**config.mk**
```make
export PLATFORM = ihp-sg13g2
export DESIGN_NAME = mux4_rr_arbiter_flat
export DESIGN_NICKNAME = d
export VERILOG_FILES = /design/src/rtl/mux4_ctrl_pkg.sv /design/src/rtl/mux4_rr_arbiter_if.sv /design/src/rtl/mux4_rr_arbiter_mux4.sv /design/src/rtl/mux4_rr_arbiter.sv /design/src/flat_wrapper.sv
export SDC_FILE = /design/constraint.sdc
export NUM_CORES = 1
export LEC_CHECK = 0
export ABC_CLOCK_PERIOD_IN_PS = 2400
export CORE_ASPECT_RATIO = 0.9
export CORE_MARGIN = 22
export CORE_UTILIZATION = 44
export CTS_CLUSTER_DIAMETER = 60
export DETAILED_ROUTE_END_ITERATION = 7
export DONT_BUFFER_PORTS = 1
export HOLD_SLACK_MARGIN = 0.05
export MAX_ROUTING_LAYER = Metal4
export PLACE_DENSITY = 0.58
export SETUP_SLACK_MARGIN = 0.3
export SYNTH_ARGS = -nofsm -noshare
export SYNTH_HDL_FRONTEND = slang
export SYNTH_SLANG_ARGS = --single-unit
```
**constraint.sdc**
```tcl
create_clock -name clk -period 2.4 [get_ports clk]
set_input_delay 0.12 -clock clk [delete_from_list [all_inputs] [get_ports clk]]
set_output_delay 0.12 -clock clk [all_outputs]
set_load 0.01 [all_outputs]
```
**src/rtl/mux4_ctrl_pkg.sv**
```systemverilog
// mux4_ctrl_pkg
// Shared definitions for the round-robin 4:1 mux arbiter: requester count,
// select width, FSM state encoding and the round-robin pick function.
// No ports; imported by the interface and the arbiter top.
package mux4_ctrl_pkg;

   localparam int NUM_REQ = 4;
   localparam int SEL_W   = 2;

   typedef enum logic {
      ST_IDLE = 1'b0,
      ST_BUSY = 1'b1
   } state_t;

   // Rotate the request vector so the search starts at ptr, then take the
   // first set bit. Walking the offsets from high to low lets the smallest
   // offset overwrite the result last, so it wins. With no request set the
   // result is ptr, which callers ignore because they gate on |req.
   function automatic logic [SEL_W-1:0] rr_pick(input logic [NUM_REQ-1:0] req,
                                                input logic [SEL_W-1:0]   ptr);
      logic [SEL_W-1:0] idx;
      rr_pick = ptr;
      for (int k = NUM_REQ - 1; k >= 0; k--) begin
         idx = ptr + SEL_W'(k);
         if (req[idx]) begin
            rr_pick = idx;
         end
      end
   endfunction

endpackage

```
**src/rtl/mux4_rr_arbiter_if.sv**
```systemverilog
// mux4_rr_arbiter_if
// Bundles the requester side and the consumer side of the shared mux.
//   req       : per-requester request, held while in<i> carries valid data
//   in0..in3  : requester data words
//   out_ready : consumer accepts a word this cycle
//   gnt       : one-hot grant, zero when idle
//   s         : registered mux select
//   out       : selected data word
//   out_valid : word on out is valid
// Modports: master drives requests/data/ready, slave is the arbiter.
interface mux4_rr_arbiter_if
   import mux4_ctrl_pkg::*;
#(
   parameter int WIDTH = 16
);

   logic [NUM_REQ-1:0] req;
   logic [WIDTH-1:0]   in0;
   logic [WIDTH-1:0]   in1;
   logic [WIDTH-1:0]   in2;
   logic [WIDTH-1:0]   in3;
   logic               out_ready;
   logic [NUM_REQ-1:0] gnt;
   logic [SEL_W-1:0]   s;
   logic [WIDTH-1:0]   out;
   logic               out_valid;

   modport master (
      output req, in0, in1, in2, in3, out_ready,
      input  gnt, s, out, out_valid
   );

   modport slave (
      input  req, in0, in1, in2, in3, out_ready,
      output gnt, s, out, out_valid
   );

endinterface

```
**src/rtl/mux4_rr_arbiter_mux4.sv**
```systemverilog
// mux4
// Single-bit 4:1 multiplexer cell, replicated per bit of the datapath.
//   s       : select
//   a,b,c,d : inputs for select 0..3
//   y       : selected bit
module mux4 (
   input  logic [1:0] s,
   input  logic       a,
   input  logic       b,
   input  logic       c,
   input  logic       d,
   output logic       y
);

   // Plain combinational select; every branch assigns y.
   always_comb begin
      case (s)
         2'd0:    y = a;
         2'd1:    y = b;
         2'd2:    y = c;
         default: y = d;
      endcase
   end

endmodule

```
**src/rtl/mux4_rr_arbiter.sv**
```systemverilog
// mux4_rr_arbiter
// Round-robin arbiter and sequencer for a shared 4:1 datapath mux. Grants one
// requester at a time for at most MAX_BURST beats, drives the registered
// select, and presents the selected word with a valid/ready handshake.
//   clk   : rising-edge clock
//   rst_n : asynchronous active-low reset
//   bus   : slave side of mux4_rr_arbiter_if (req, in0..in3, out_ready in;
//           gnt, s, out, out_valid out)
module mux4_rr_arbiter
   import mux4_ctrl_pkg::*;
#(
   parameter int WIDTH     = 16,
   parameter int MAX_BURST = 4
) (
   input  logic              clk,
   input  logic              rst_n,
   mux4_rr_arbiter_if.slave  bus
);

   localparam int CNT_W = $clog2(MAX_BURST) + 1;

   state_t             state;
   logic [NUM_REQ-1:0] gnt_q;
   logic [SEL_W-1:0]   s_q;
   logic [SEL_W-1:0]   ptr;
   logic [CNT_W-1:0]   cnt;

   logic [SEL_W-1:0]   pick;
   logic               owner_req;
   logic               xfer;
   logic               release_now;

   // Valid comes only from the state and the owner's request, never from
   // out_ready, so there is no combinational ready-to-valid path. A burst
   // ends either on its last beat or as soon as the owner withdraws.
   assign pick        = rr_pick(bus.req, ptr);
   assign owner_req   = bus.req[s_q];
   assign bus.out_valid = (state == ST_BUSY) && owner_req;
   assign xfer        = bus.out_valid && bus.out_ready;
   assign release_now = !owner_req || (xfer && (cnt == CNT_W'(MAX_BURST - 1)));

   assign bus.gnt = gnt_q;
   assign bus.s   = s_q;

   // Grant FSM. The select is held across release so that out keeps showing
   // the last owner's word while idle; the pointer moves one past the
   // released owner so it gets lowest priority at the next pick.
   always_ff @(posedge clk or negedge rst_n) begin
      if (!rst_n) begin
         state <= ST_IDLE;
         gnt_q <= '0;
         s_q   <= '0;
         ptr   <= '0;
         cnt   <= '0;
      end else begin
         case (state)
            ST_IDLE: begin
               if (|bus.req) begin
                  s_q   <= pick;
                  gnt_q <= NUM_REQ'(1) << pick;
                  cnt   <= '0;
                  state <= ST_BUSY;
               end
            end
            ST_BUSY: begin
               if (release_now) begin
                  state <= ST_IDLE;
                  gnt_q <= '0;
                  ptr   <= s_q + SEL_W'(1);
                  cnt   <= '0;
               end else if (xfer) begin
                  cnt <= cnt + CNT_W'(1);
               end
            end
         endcase
      end
   end

   // Bit-sliced datapath built from the shared mux4 cell.
   for (genvar b = 0; b < WIDTH; b++) begin : g_slice
      mux4 u_mux (
         .s (s_q),
         .a (bus.in0[b]),
         .b (bus.in1[b]),
         .c (bus.in2[b]),
         .d (bus.in3[b]),
         .y (bus.out[b])
      );
   end

endmodule

```
**src/flat_wrapper.sv**
```systemverilog
// flat-port wrapper written by rule: the top's interface ports become plain ports
module mux4_rr_arbiter_flat import mux4_ctrl_pkg::*;
#(
   parameter int WIDTH     = 16,
   parameter int MAX_BURST = 4
)
  (clk, rst_n, bus_req, bus_in0, bus_in1, bus_in2, bus_in3, bus_out_ready, bus_gnt, bus_s, bus_out, bus_out_valid);
  mux4_rr_arbiter_if #(.WIDTH(WIDTH)) bus_i ();
  input  logic clk;
  input  logic rst_n;
  input wire logic [$bits(bus_i.req)-1:0] bus_req;
  input wire logic [$bits(bus_i.in0)-1:0] bus_in0;
  input wire logic [$bits(bus_i.in1)-1:0] bus_in1;
  input wire logic [$bits(bus_i.in2)-1:0] bus_in2;
  input wire logic [$bits(bus_i.in3)-1:0] bus_in3;
  input wire logic [$bits(bus_i.out_ready)-1:0] bus_out_ready;
  output wire logic [$bits(bus_i.gnt)-1:0] bus_gnt;
  output wire logic [$bits(bus_i.s)-1:0] bus_s;
  output wire logic [$bits(bus_i.out)-1:0] bus_out;
  output wire logic [$bits(bus_i.out_valid)-1:0] bus_out_valid;
  assign bus_i.req = bus_req;
  assign bus_i.in0 = bus_in0;
  assign bus_i.in1 = bus_in1;
  assign bus_i.in2 = bus_in2;
  assign bus_i.in3 = bus_in3;
  assign bus_i.out_ready = bus_out_ready;
  assign bus_gnt = bus_i.gnt;
  assign bus_s = bus_i.s;
  assign bus_out = bus_i.out;
  assign bus_out_valid = bus_i.out_valid;
  mux4_rr_arbiter #(.WIDTH(WIDTH), .MAX_BURST(MAX_BURST)) u_core (.clk(clk), .rst_n(rst_n), .bus(bus_i));
endmodule
```
==> results of run 1 <==
-- kinds of logic (layout without fill, tap and decap cells) --
family / count (synthesis) / in the layout / share of synthesized area, %
multiplexers: 18 / 18 / 34.2
AND/OR/NAND/NOR: 30 / 30 / 12.9
XOR/XNOR: 1 / 1 / 0.745
buffers and inverters: 25 / 18 / 11.1
flip-flops: 12 / 12 / 30.2
AO/OA/AOI/OAI: 22 / 22 / 10.9
-- critical path: stages (launching register included) --
cell and delay (ns):
dfrbpq_1 0.19, buf_1 0.21, buf_1 0.35, mux4_1 0.35
-- final timing paths --
| kind | startpoint | cells after the start | end | slack, ns |
|---|---|---|---|---|
| hold reg to reg | u_core.cnt[2] | 1 | u_core.cnt[2] | 0.28 |
| max in group asynchronous | rst_n | 2 | u_core.bus.gnt[2] | 1.69 |
| setup reg to reg | u_core.bus.s[0] | 4 | u_core.ptr[1] | 1.28 |
| setup / recovery | u_core.bus.s[1] | 3 | bus_out[14] | 1.0 |
| hold / removal | bus_out_ready | 3 | u_core.cnt[0] | 0.11 |
| min in group asynchronous | rst_n | 2 | u_core.cnt[1] | 0.57 |
-- cell usage after synthesis --
master / instances / area [um^2]
mux4_1: 17 / 648
buf_1: 16 / 116
nand2_1: 14 / 102
o21ai_1: 14 / 127
dfrbpq_1: 12 / 588
a21oi_1: 5 / 45.4
inv_1: 5 / 27.2
nand2b_1: 5 / 45.4
buf_2: 3 / 27.2
nor2b_1: 3 / 27.2
a21o_1: 2 / 25.4
and2_1: 2 / 18.1
a221oi_1: 1 / 14.5
buf_16: 1 / 45.4
mux2_1: 1 / 18.1
nand3_1: 1 / 9.07
nor2_1: 1 / 7.26
nor3_1: 1 / 9.07
nor4_1: 1 / 10.9
or2_1: 1 / 9.07
or4_1: 1 / 14.5
xnor2_1: 1 / 14.5
-- flip-flops by register name, summed over array words and instances (netlist names) --
name / flops
u_core.state: 1
u_core.cnt: 3
u_core.bus.s: 2
u_core.bus.gnt: 4
u_core.ptr: 2
-- layer usage --
metal	routed length, um	part of all wire, %	vias to the layer above
Metal1	-	-	397
Metal2	2800	58	366
Metal3	2040	42	4
Metal4	10	0.21	0
Metal5	0	0	-
-- power breakdown --
| group | internal, mW | switching (mW) |
|---|---|---|
| clock network | 0.0460 | 0.0419 |
| logic | 0.330 | 0.258 |
| registers | 0.382 | 0.0564 |
-- repair_timing --
item / 4_1_cts / 5_1_grt
hold endpoints to repair: 13 / 0
setup endpoints to repair: 0 / 0
hold buffers: 2 / 0
resized for setup: 0 / 0
-- cell type report --
cell class,instances,area (um^2)
inverters,5,27.2
repair buffers,10,90.7
flip-flops and latches,12,588
clock buffers,3,43.5
multi-input cells,71,1140
fillers,253,2320
==> impl_metrics.tcl, run 1 <==
set metrics [dict create \
    p_leak_nw 153 \
    die_area_um2 12200 \
    power.total_mw 1.11 \
    start_util_pct 46.3 \
    grt.busiest_layer "Metal2" \
    io_buffers 0 \
    tightest_slew_ns 0.342 \
    use_metal4_pct 0 \
    clock_latency_ns 0.17 \
    avgViaCountPerCell 7.59 \
    synth_cell_types 22 \
    cts_buffers 3 \
    end_kind "output port" \
    cp-start-kind "register" \
    timing.fmax_mhz 712 \
    ant_nets 0 \
    worstPathArrival_ns 1.28 \
    period_share_pct 58.5 \
    avgSynthCellArea_um2 18.0 \
    hold_ws_ns 0.111 \
    maxCapViolations 0 \
    yosysWarnings 1 \
    cts_tree "built" \
    syn_area_um2 1950 \
    antenna_found_initial 0 \
    die_x_um 114 \
    final_area_um2 1890 \
    maxSlewHeadroom_pct 86.4 \
    ys_seq_elements 12 \
    grt_pass1_wl_mm 6.51 \
    diodes 0 \
    path_clk_slew_ns 0.05 \
    drive_above_1_share_pct 2.97 \
    period_minus_slack_ns 1.40 \
    wl_mm 4.85 \
    final_util_pct 45.0 \
    gp_congestion 0.823 \
    cts_root_buf "buf_4" \
    finalNetCount 174 \
    stdcell_count 101 \
    finalHoldViolations 0 \
    route.detailed.drc 0 \
    grt_pass1_vias 781 \
    ioPinCount 94 \
    dr.pass1.iters 4 \
    die_y_um 107 \
    maxSlewViolCount 0 \
    routedWlPerCell_um 48.1 \
    cts_setup_buffers 0 \
    place_area_um2 1800 \
    numClockSinks 12 \
    overflow 0 \
    area_growth_pct -2.79 \
    final_common_cell "mux4_1" \
    crit_type "reg -> out" \
    min-delay-path-class "in -> reg" \
    cp_max_fo 8 \
    tns_ns 0 \
    clock_skew_ns 0.00488 \
    rsz0062_at_grt "false" \
    grtUsagemetal3_pct 7.78 \
    first_iter_violations 60 \
    synth_nets 179 \
    rows 16 \
    dr_total_vias 767 \
    fin_ws_ns 0.996 \
    status "completed" \
    syn_inst 108 \
    grt_max_degree 13 \
    dp_hpwl_mm 4.30 \
    coreArea_um2 4210 \
    drv_fanout 0 \
    setup_viol 0 \
    post-place-cells 94 \
    cts.path.max_buffers 2 \
    dp_slack_ns 1.16 \
    final_cell_mix "mux4_1 (17), nand2_1 (14), o21ai_1 (14)" \
    n_tap_cell 0 \
    ir_drop_mv 3.49 \
    cellPowerDensity_nw_per_um2 589 \
    grt_usage_pct 7.37 \
    required_ns 2.28 \
    seq_area_frac_synth_pct 30.2 \
    cts.htree.levels 1 \
    use_metal2_pct 14.2 \
]
No activity file was read; power rests on OpenSTA's default activity.
==> run 2: changes to the inputs <==
- ABC_CLOCK_PERIOD_IN_PS: 2400 -> 1400
- clock period: 2.4 -> 1.4 ns (I/O delays scaled with it)
==> impl_metrics.tcl, run 2 (synthesis results as in run 1) <==
set metrics [dict create \
    n_tap_cell 0 \
    period_minus_slack_ns 1.04 \
    r2r-end "u_core.bus.gnt[2]" \
    timing.fmax_mhz 959 \
    routedWlPerCell_um 47.9 \
    cts_root_buf "buf_4" \
    clkPwrFrac_pct 7.9 \
    worstHoldEndpoint "u_core.cnt[0]" \
    io_buffers 0 \
    slowest_delay_ns 0.31 \
    top_layer "Metal4" \
    setup_viol 0 \
    wl_mm 4.93 \
    required_ns 1.33 \
    end_kind "output port" \
    final_cell_mix "mux4_1 (17), nand2_1 (14), o21ai_1 (14)" \
    grt_pass1_wl_mm 6.65 \
    r2r_slack_ns 0.38 \
    switching_share_pct 32.0 \
    numClockSinks 12 \
    cts.htree.levels 1 \
    drv_fanout 0 \
    gp_congestion 0.809 \
    regArea_um2 590 \
    p_int_mw 1.32 \
    path_clk_slew_ns 0.05 \
    drive_above_1_share_pct 7.77 \
    clock_skew_ns 0.00699 \
    nFillCells 251 \
    tightest_slew_ns 0.244 \
    first_iter_violations 78 \
    path_cells "buf_2, mux4_1" \
    diodes 0 \
    avgViaCountPerCell 7.53 \
    ioPinCount 94 \
    hold_depth 3 \
    finalNetCount 176 \
    grt_pass1_vias 797 \
    dp_hpwl_mm 4.37 \
    die_y_um 107 \
    hold_start "bus_out_ready" \
    start_util_pct 46.3 \
    clock_latency_ns 0.17 \
    tns_ns 0 \
    route.detailed.drc 0 \
    power.total_mw 1.95 \
    maxCapViolations 0 \
    cts_tree "built" \
    wl_metal3_mm 2.04 \
    period_share_pct 74.5 \
    power_switching_mw 0.623 \
    ant_nets 0 \
    die_x_um 114 \
    cts.path.max_buffers 2 \
    largest_reg_flops 4 \
    grt_max_degree 13 \
    power_frac_comb_pct 52.9 \
    final_common_cell "mux4_1" \
    ir_drop_mv 8.41 \
    worstPathArrival_ns 0.97 \
    cts_buffers 3 \
    cp_max_fo 7 \
    seqPwrFrac_pct 39.2 \
    die_area_um2 12200 \
    antenna_found_initial 0 \
    coreArea_um2 4210 \
    cp-start-kind "register" \
    rsz0062_at_grt "false" \
    crit_path_top_delay_cell "mux4_1" \
    dr_total_vias 776 \
    r2r_start "u_core.bus.s[0]" \
    crit_type "reg -> out" \
    status "completed" \
    dr.pass1.iters 4 \
    p_leak_nw 151 \
    finalHoldViolations 0 \
    area_growth_pct -1.30 \
    grt_usage_pct 7.60 \
    maxSlewHeadroom_pct 90.3 \
    rows 16 \
    min-delay-path-class "in -> reg" \
    cellPowerDensity_nw_per_um2 1010 \
    overflow 0 \
    r2r_cells 5 \
    wl_metal2_mm 2.82 \
    wl_metal4_um 65 \
    multi_input_area_um2 1140 \
    maxSlewViolCount 0 \
]
-- run 2: changes by cell type in the layout (fill, tap and decap cells not counted) --
| cell | change |
|---|---|
| buf_1 | -2 |
| dfrbpq_2 | +1 |
| dfrbpq_1 | -1 |
| buf_4 | +1 |
| buf_2 | +3 |
-- run 2: through the flow --
stage	utilization, %	worst slack (ns)	cell area [um^2]	instances	hold WS [ns]
final	45.7	0.358	1920	103	0.0672
after detailed placement	43.0	0.363	1810	95	0.172
after floorplan	-	0.465	1950	108	0.167
after CTS	45.0	0.322	1890	100	0.0607
after global placement	43.0	0.392	1810	95	0.172
after global routing	45.7	0.306	1920	103	0.0776
-- run 2: metal layers --
metal	track usage (%)	vias to the layer above
Metal4	0	0
Metal3	7.96	10
Metal2	14.7	364
Metal5	-	-
Metal1	-	402
-- run 2: critical path, delay by kind of cell (launching register included) --
kind / cells / cell delay, ns
buf+inv: 1 / 0.22
flops: 1 / 0.26
mux: 1 / 0.31
-- run 2: final cells by class --
| cell class | count | area share [%] |
|---|---|---|
| Multi-Input combinational cell | 71 | 59.5 |
| Sequential cell | 12 | 30.7 |
| Timing Repair Buffer | 12 | 6.13 |
| Clock buffer | 3 | 2.26 |
| Inverter | 5 | 1.42 |
-- run 2: power by group through the flow --
stage	Combinational [mW]	Sequential (mW)	Clock [mW]
floorplan	1.01	0.737	0
global placement	1.00	0.765	0
detailed placement	1.02	0.771	0
CTS	1.03	0.765	0.158
global route	1.10	0.782	0.171
finish	1.03	0.762	0.154
-- run 2: how the worst max path moves through the flow --
stage | from | to | slack [ns] | cells after the start
after floorplan | u_core.bus.s[1] | bus_out[10] | 0.47 | 4
after global placement | u_core.bus.s[0] | u_core.bus.gnt[2] | 0.39 | 5
after detailed placement | u_core.bus.s[0] | bus_out[12] | 0.36 | 3
after CTS | u_core.bus.s[0] | u_core.bus.gnt[2] | 0.32 | 5
after global routing | u_core.ptr[1] | u_core.bus.gnt[1] | 0.31 | 5
final | u_core.bus.s[1] | bus_out[10] | 0.36 | 2
-- run 2: repair_timing --
| item | in CTS | in global routing |
|---|---|---|
| setup buffers | 0 | 1 |
| hold buffers | 2 | 0 |
| pin swaps | 0 | 2 |
| setup endpoints to repair | 14 | 16 |
| endpoints found under the hold margin | 13 | 0 |
| resized for setup | 4 | 2 |
==> run 3: changes to the inputs <==
- ABC_CLOCK_PERIOD_IN_PS: 1400 -> 900
- PLACE_DENSITY: 0.58 -> 0.6
- clock period: 1.4 -> 0.9 ns (I/O delays scaled with it)
==> impl_metrics.tcl, run 3 (synthesis results as in run 1) <==
set metrics [dict create \
    status "complete, but fails checks" \
    violations "setup timing" \
    crit_type "reg -> out" \
    power_frac_comb_pct 63.8 \
    rows 16 \
    r2r_start "u_core.bus.s[0]" \
    io_buffers 0 \
    area_growth_pct 22.2 \
    hold_start "bus_out_ready" \
    antenna_found_initial 0 \
    clock_skew_ns 0.00298 \
    period_minus_slack_ns 0.986 \
    clock_latency_ns 0.17 \
    ir_drop_mv 17.5 \
    first_iter_violations 45 \
    power_switching_mw 1.12 \
    route.detailed.drc 0 \
    end_kind "output port" \
    switching_share_pct 29.0 \
    seqPwrFrac_pct 30.1 \
    p_leak_nw 134 \
    numClockSinks 12 \
    finalHoldViolations 0 \
    gp_congestion 0.741 \
    required_ns 0.85 \
    timing.fmax_mhz 1010 \
    diodes 0 \
    nFillCells 228 \
    avgViaCountPerCell 7.17 \
    regArea_um2 595 \
    start_util_pct 46.3 \
    drive_above_1_share_pct 24.1 \
    multi_input_area_um2 1170 \
    maxCapViolations 0 \
    path_clk_slew_ns 0.04 \
    final_cell_mix "mux4_1 (17), o21ai_1 (14), nand2_1 (10)" \
    cellPowerDensity_nw_per_um2 1630 \
    maxSlewHeadroom_pct 89.6 \
    cts_tree "built" \
    routedWlPerCell_um 46.3 \
    ant_nets 0 \
    setup_viol 25 \
    clkPwrFrac_pct 6.2 \
    grt_pass1_vias 818 \
    grt_max_degree 13 \
    worstPathArrival_ns 0.94 \
    ioPinCount 94 \
    die_y_um 107 \
    tightest_slew_ns 0.260 \
    largest_reg_flops 4 \
    dp_slack_ns -0.0614 \
    dr_total_vias 832 \
    rsz0062_at_grt "true" \
    wl_mm 5.37 \
    maxSlewViolCount 0 \
    cts_buffers 3 \
    period_share_pct 110 \
    cp-start-kind "register" \
    cts.path.max_buffers 2 \
    die_area_um2 12200 \
    dp_hpwl_mm 4.59 \
    finalNetCount 188 \
    drv_fanout 0 \
    die_x_um 114 \
    power.total_mw 3.88 \
    grt_pass1_wl_mm 7.34 \
    n_tap_cell 0 \
    overflow 0 \
    cts_root_buf "buf_4" \
    min-delay-path-class "in -> reg" \
    final_common_cell "mux4_1" \
    cts.htree.levels 1 \
    cp_max_fo 7 \
    startpoint "u_core.bus.s[0]" \
    grt_usage_pct 8.17 \
    p_int_mw 2.76 \
    coreArea_um2 4210 \
    dr.pass1.iters 3 \
    fin_ws_ns -0.0858 \
]
-- run 3: changes by cell type in the layout (fill, tap and decap cells not counted), moves of 3 or more --
cell,delta
dfrbpq_1,-3
buf_16,+7
buf_1,+3
dfrbpq_2,+3
nand2_1,-4
nand2_2,+4
buf_8,+4
-- run 3: final timing paths --
kind / to / slack [ns] / cells after the start
min reg2reg: u_core.cnt[2] / 0.30 / 1
min in group asynchronous: u_core.ptr[0] / 0.54 / 2
max in group asynchronous: u_core.cnt[0] / 0.32 / 2
max: bus_out[4] / -0.09 / 5
max reg2reg: u_core.bus.gnt[2] / -0.06 / 5
min: u_core.cnt[0] / 0.06 / 3
-- run 3: stage by stage --
step	TNS, ns	hold slack (ns)	instance area (um^2)	instances	util (%)
CTS	-0.802	0.0516	2220	111	52.7
global placement	-0.298	0.148	1900	103	45.1
finish	-1.32	0.0595	2380	116	56.6
detailed placement	-0.585	0.147	1900	103	45.1
floorplan	0	0.142	1980	108	-
global route	-2.48	0.0667	2380	116	56.6
-- run 3: cell type report --
class	instances	share of cell area [%]
clock buffers	4	2.13
flip-flops and latches	12	25.0
repair buffers	24	22.3
inverters	5	1.37
multi-input cells	71	49.2
-- run 3: worst max-delay path, cell delays in order, from the launching register on --
cell and delay (ns):
dfrbpq_2 0.21, buf_1 0.07, buf_2 0.07, buf_8 0.08, buf_16 0.08, mux4_1 0.26
-- run 3: power by group through the flow --
stage | clock [mW] | sequential [mW] | combinational, mW
2_1_floorplan | 0 | 1.17 | 1.59
3_3_place_gp | 0 | 1.16 | 1.68
3_5_place_dp | 0 | 1.17 | 1.73
4_1_cts | 0.249 | 1.17 | 2.21
5_1_grt | 0.266 | 1.18 | 2.60
6_report | 0.239 | 1.17 | 2.47
-- run 3: per-layer routing --
metal	routed length (um)	track usage [%]	up-vias
Metal5	0	-	-
Metal3	2090	7.54	8
Metal2	3250	17.2	390
Metal4	28	0	0
Metal1	-	-	434
-- run 3: what timing repair did --
action	CTS	global route
hold buffers	2	0
setup buffers	2	3
gates resized for setup	25	10
setup endpoints to repair	30	39
pin swaps	5	2
hold endpoints to repair	13	0
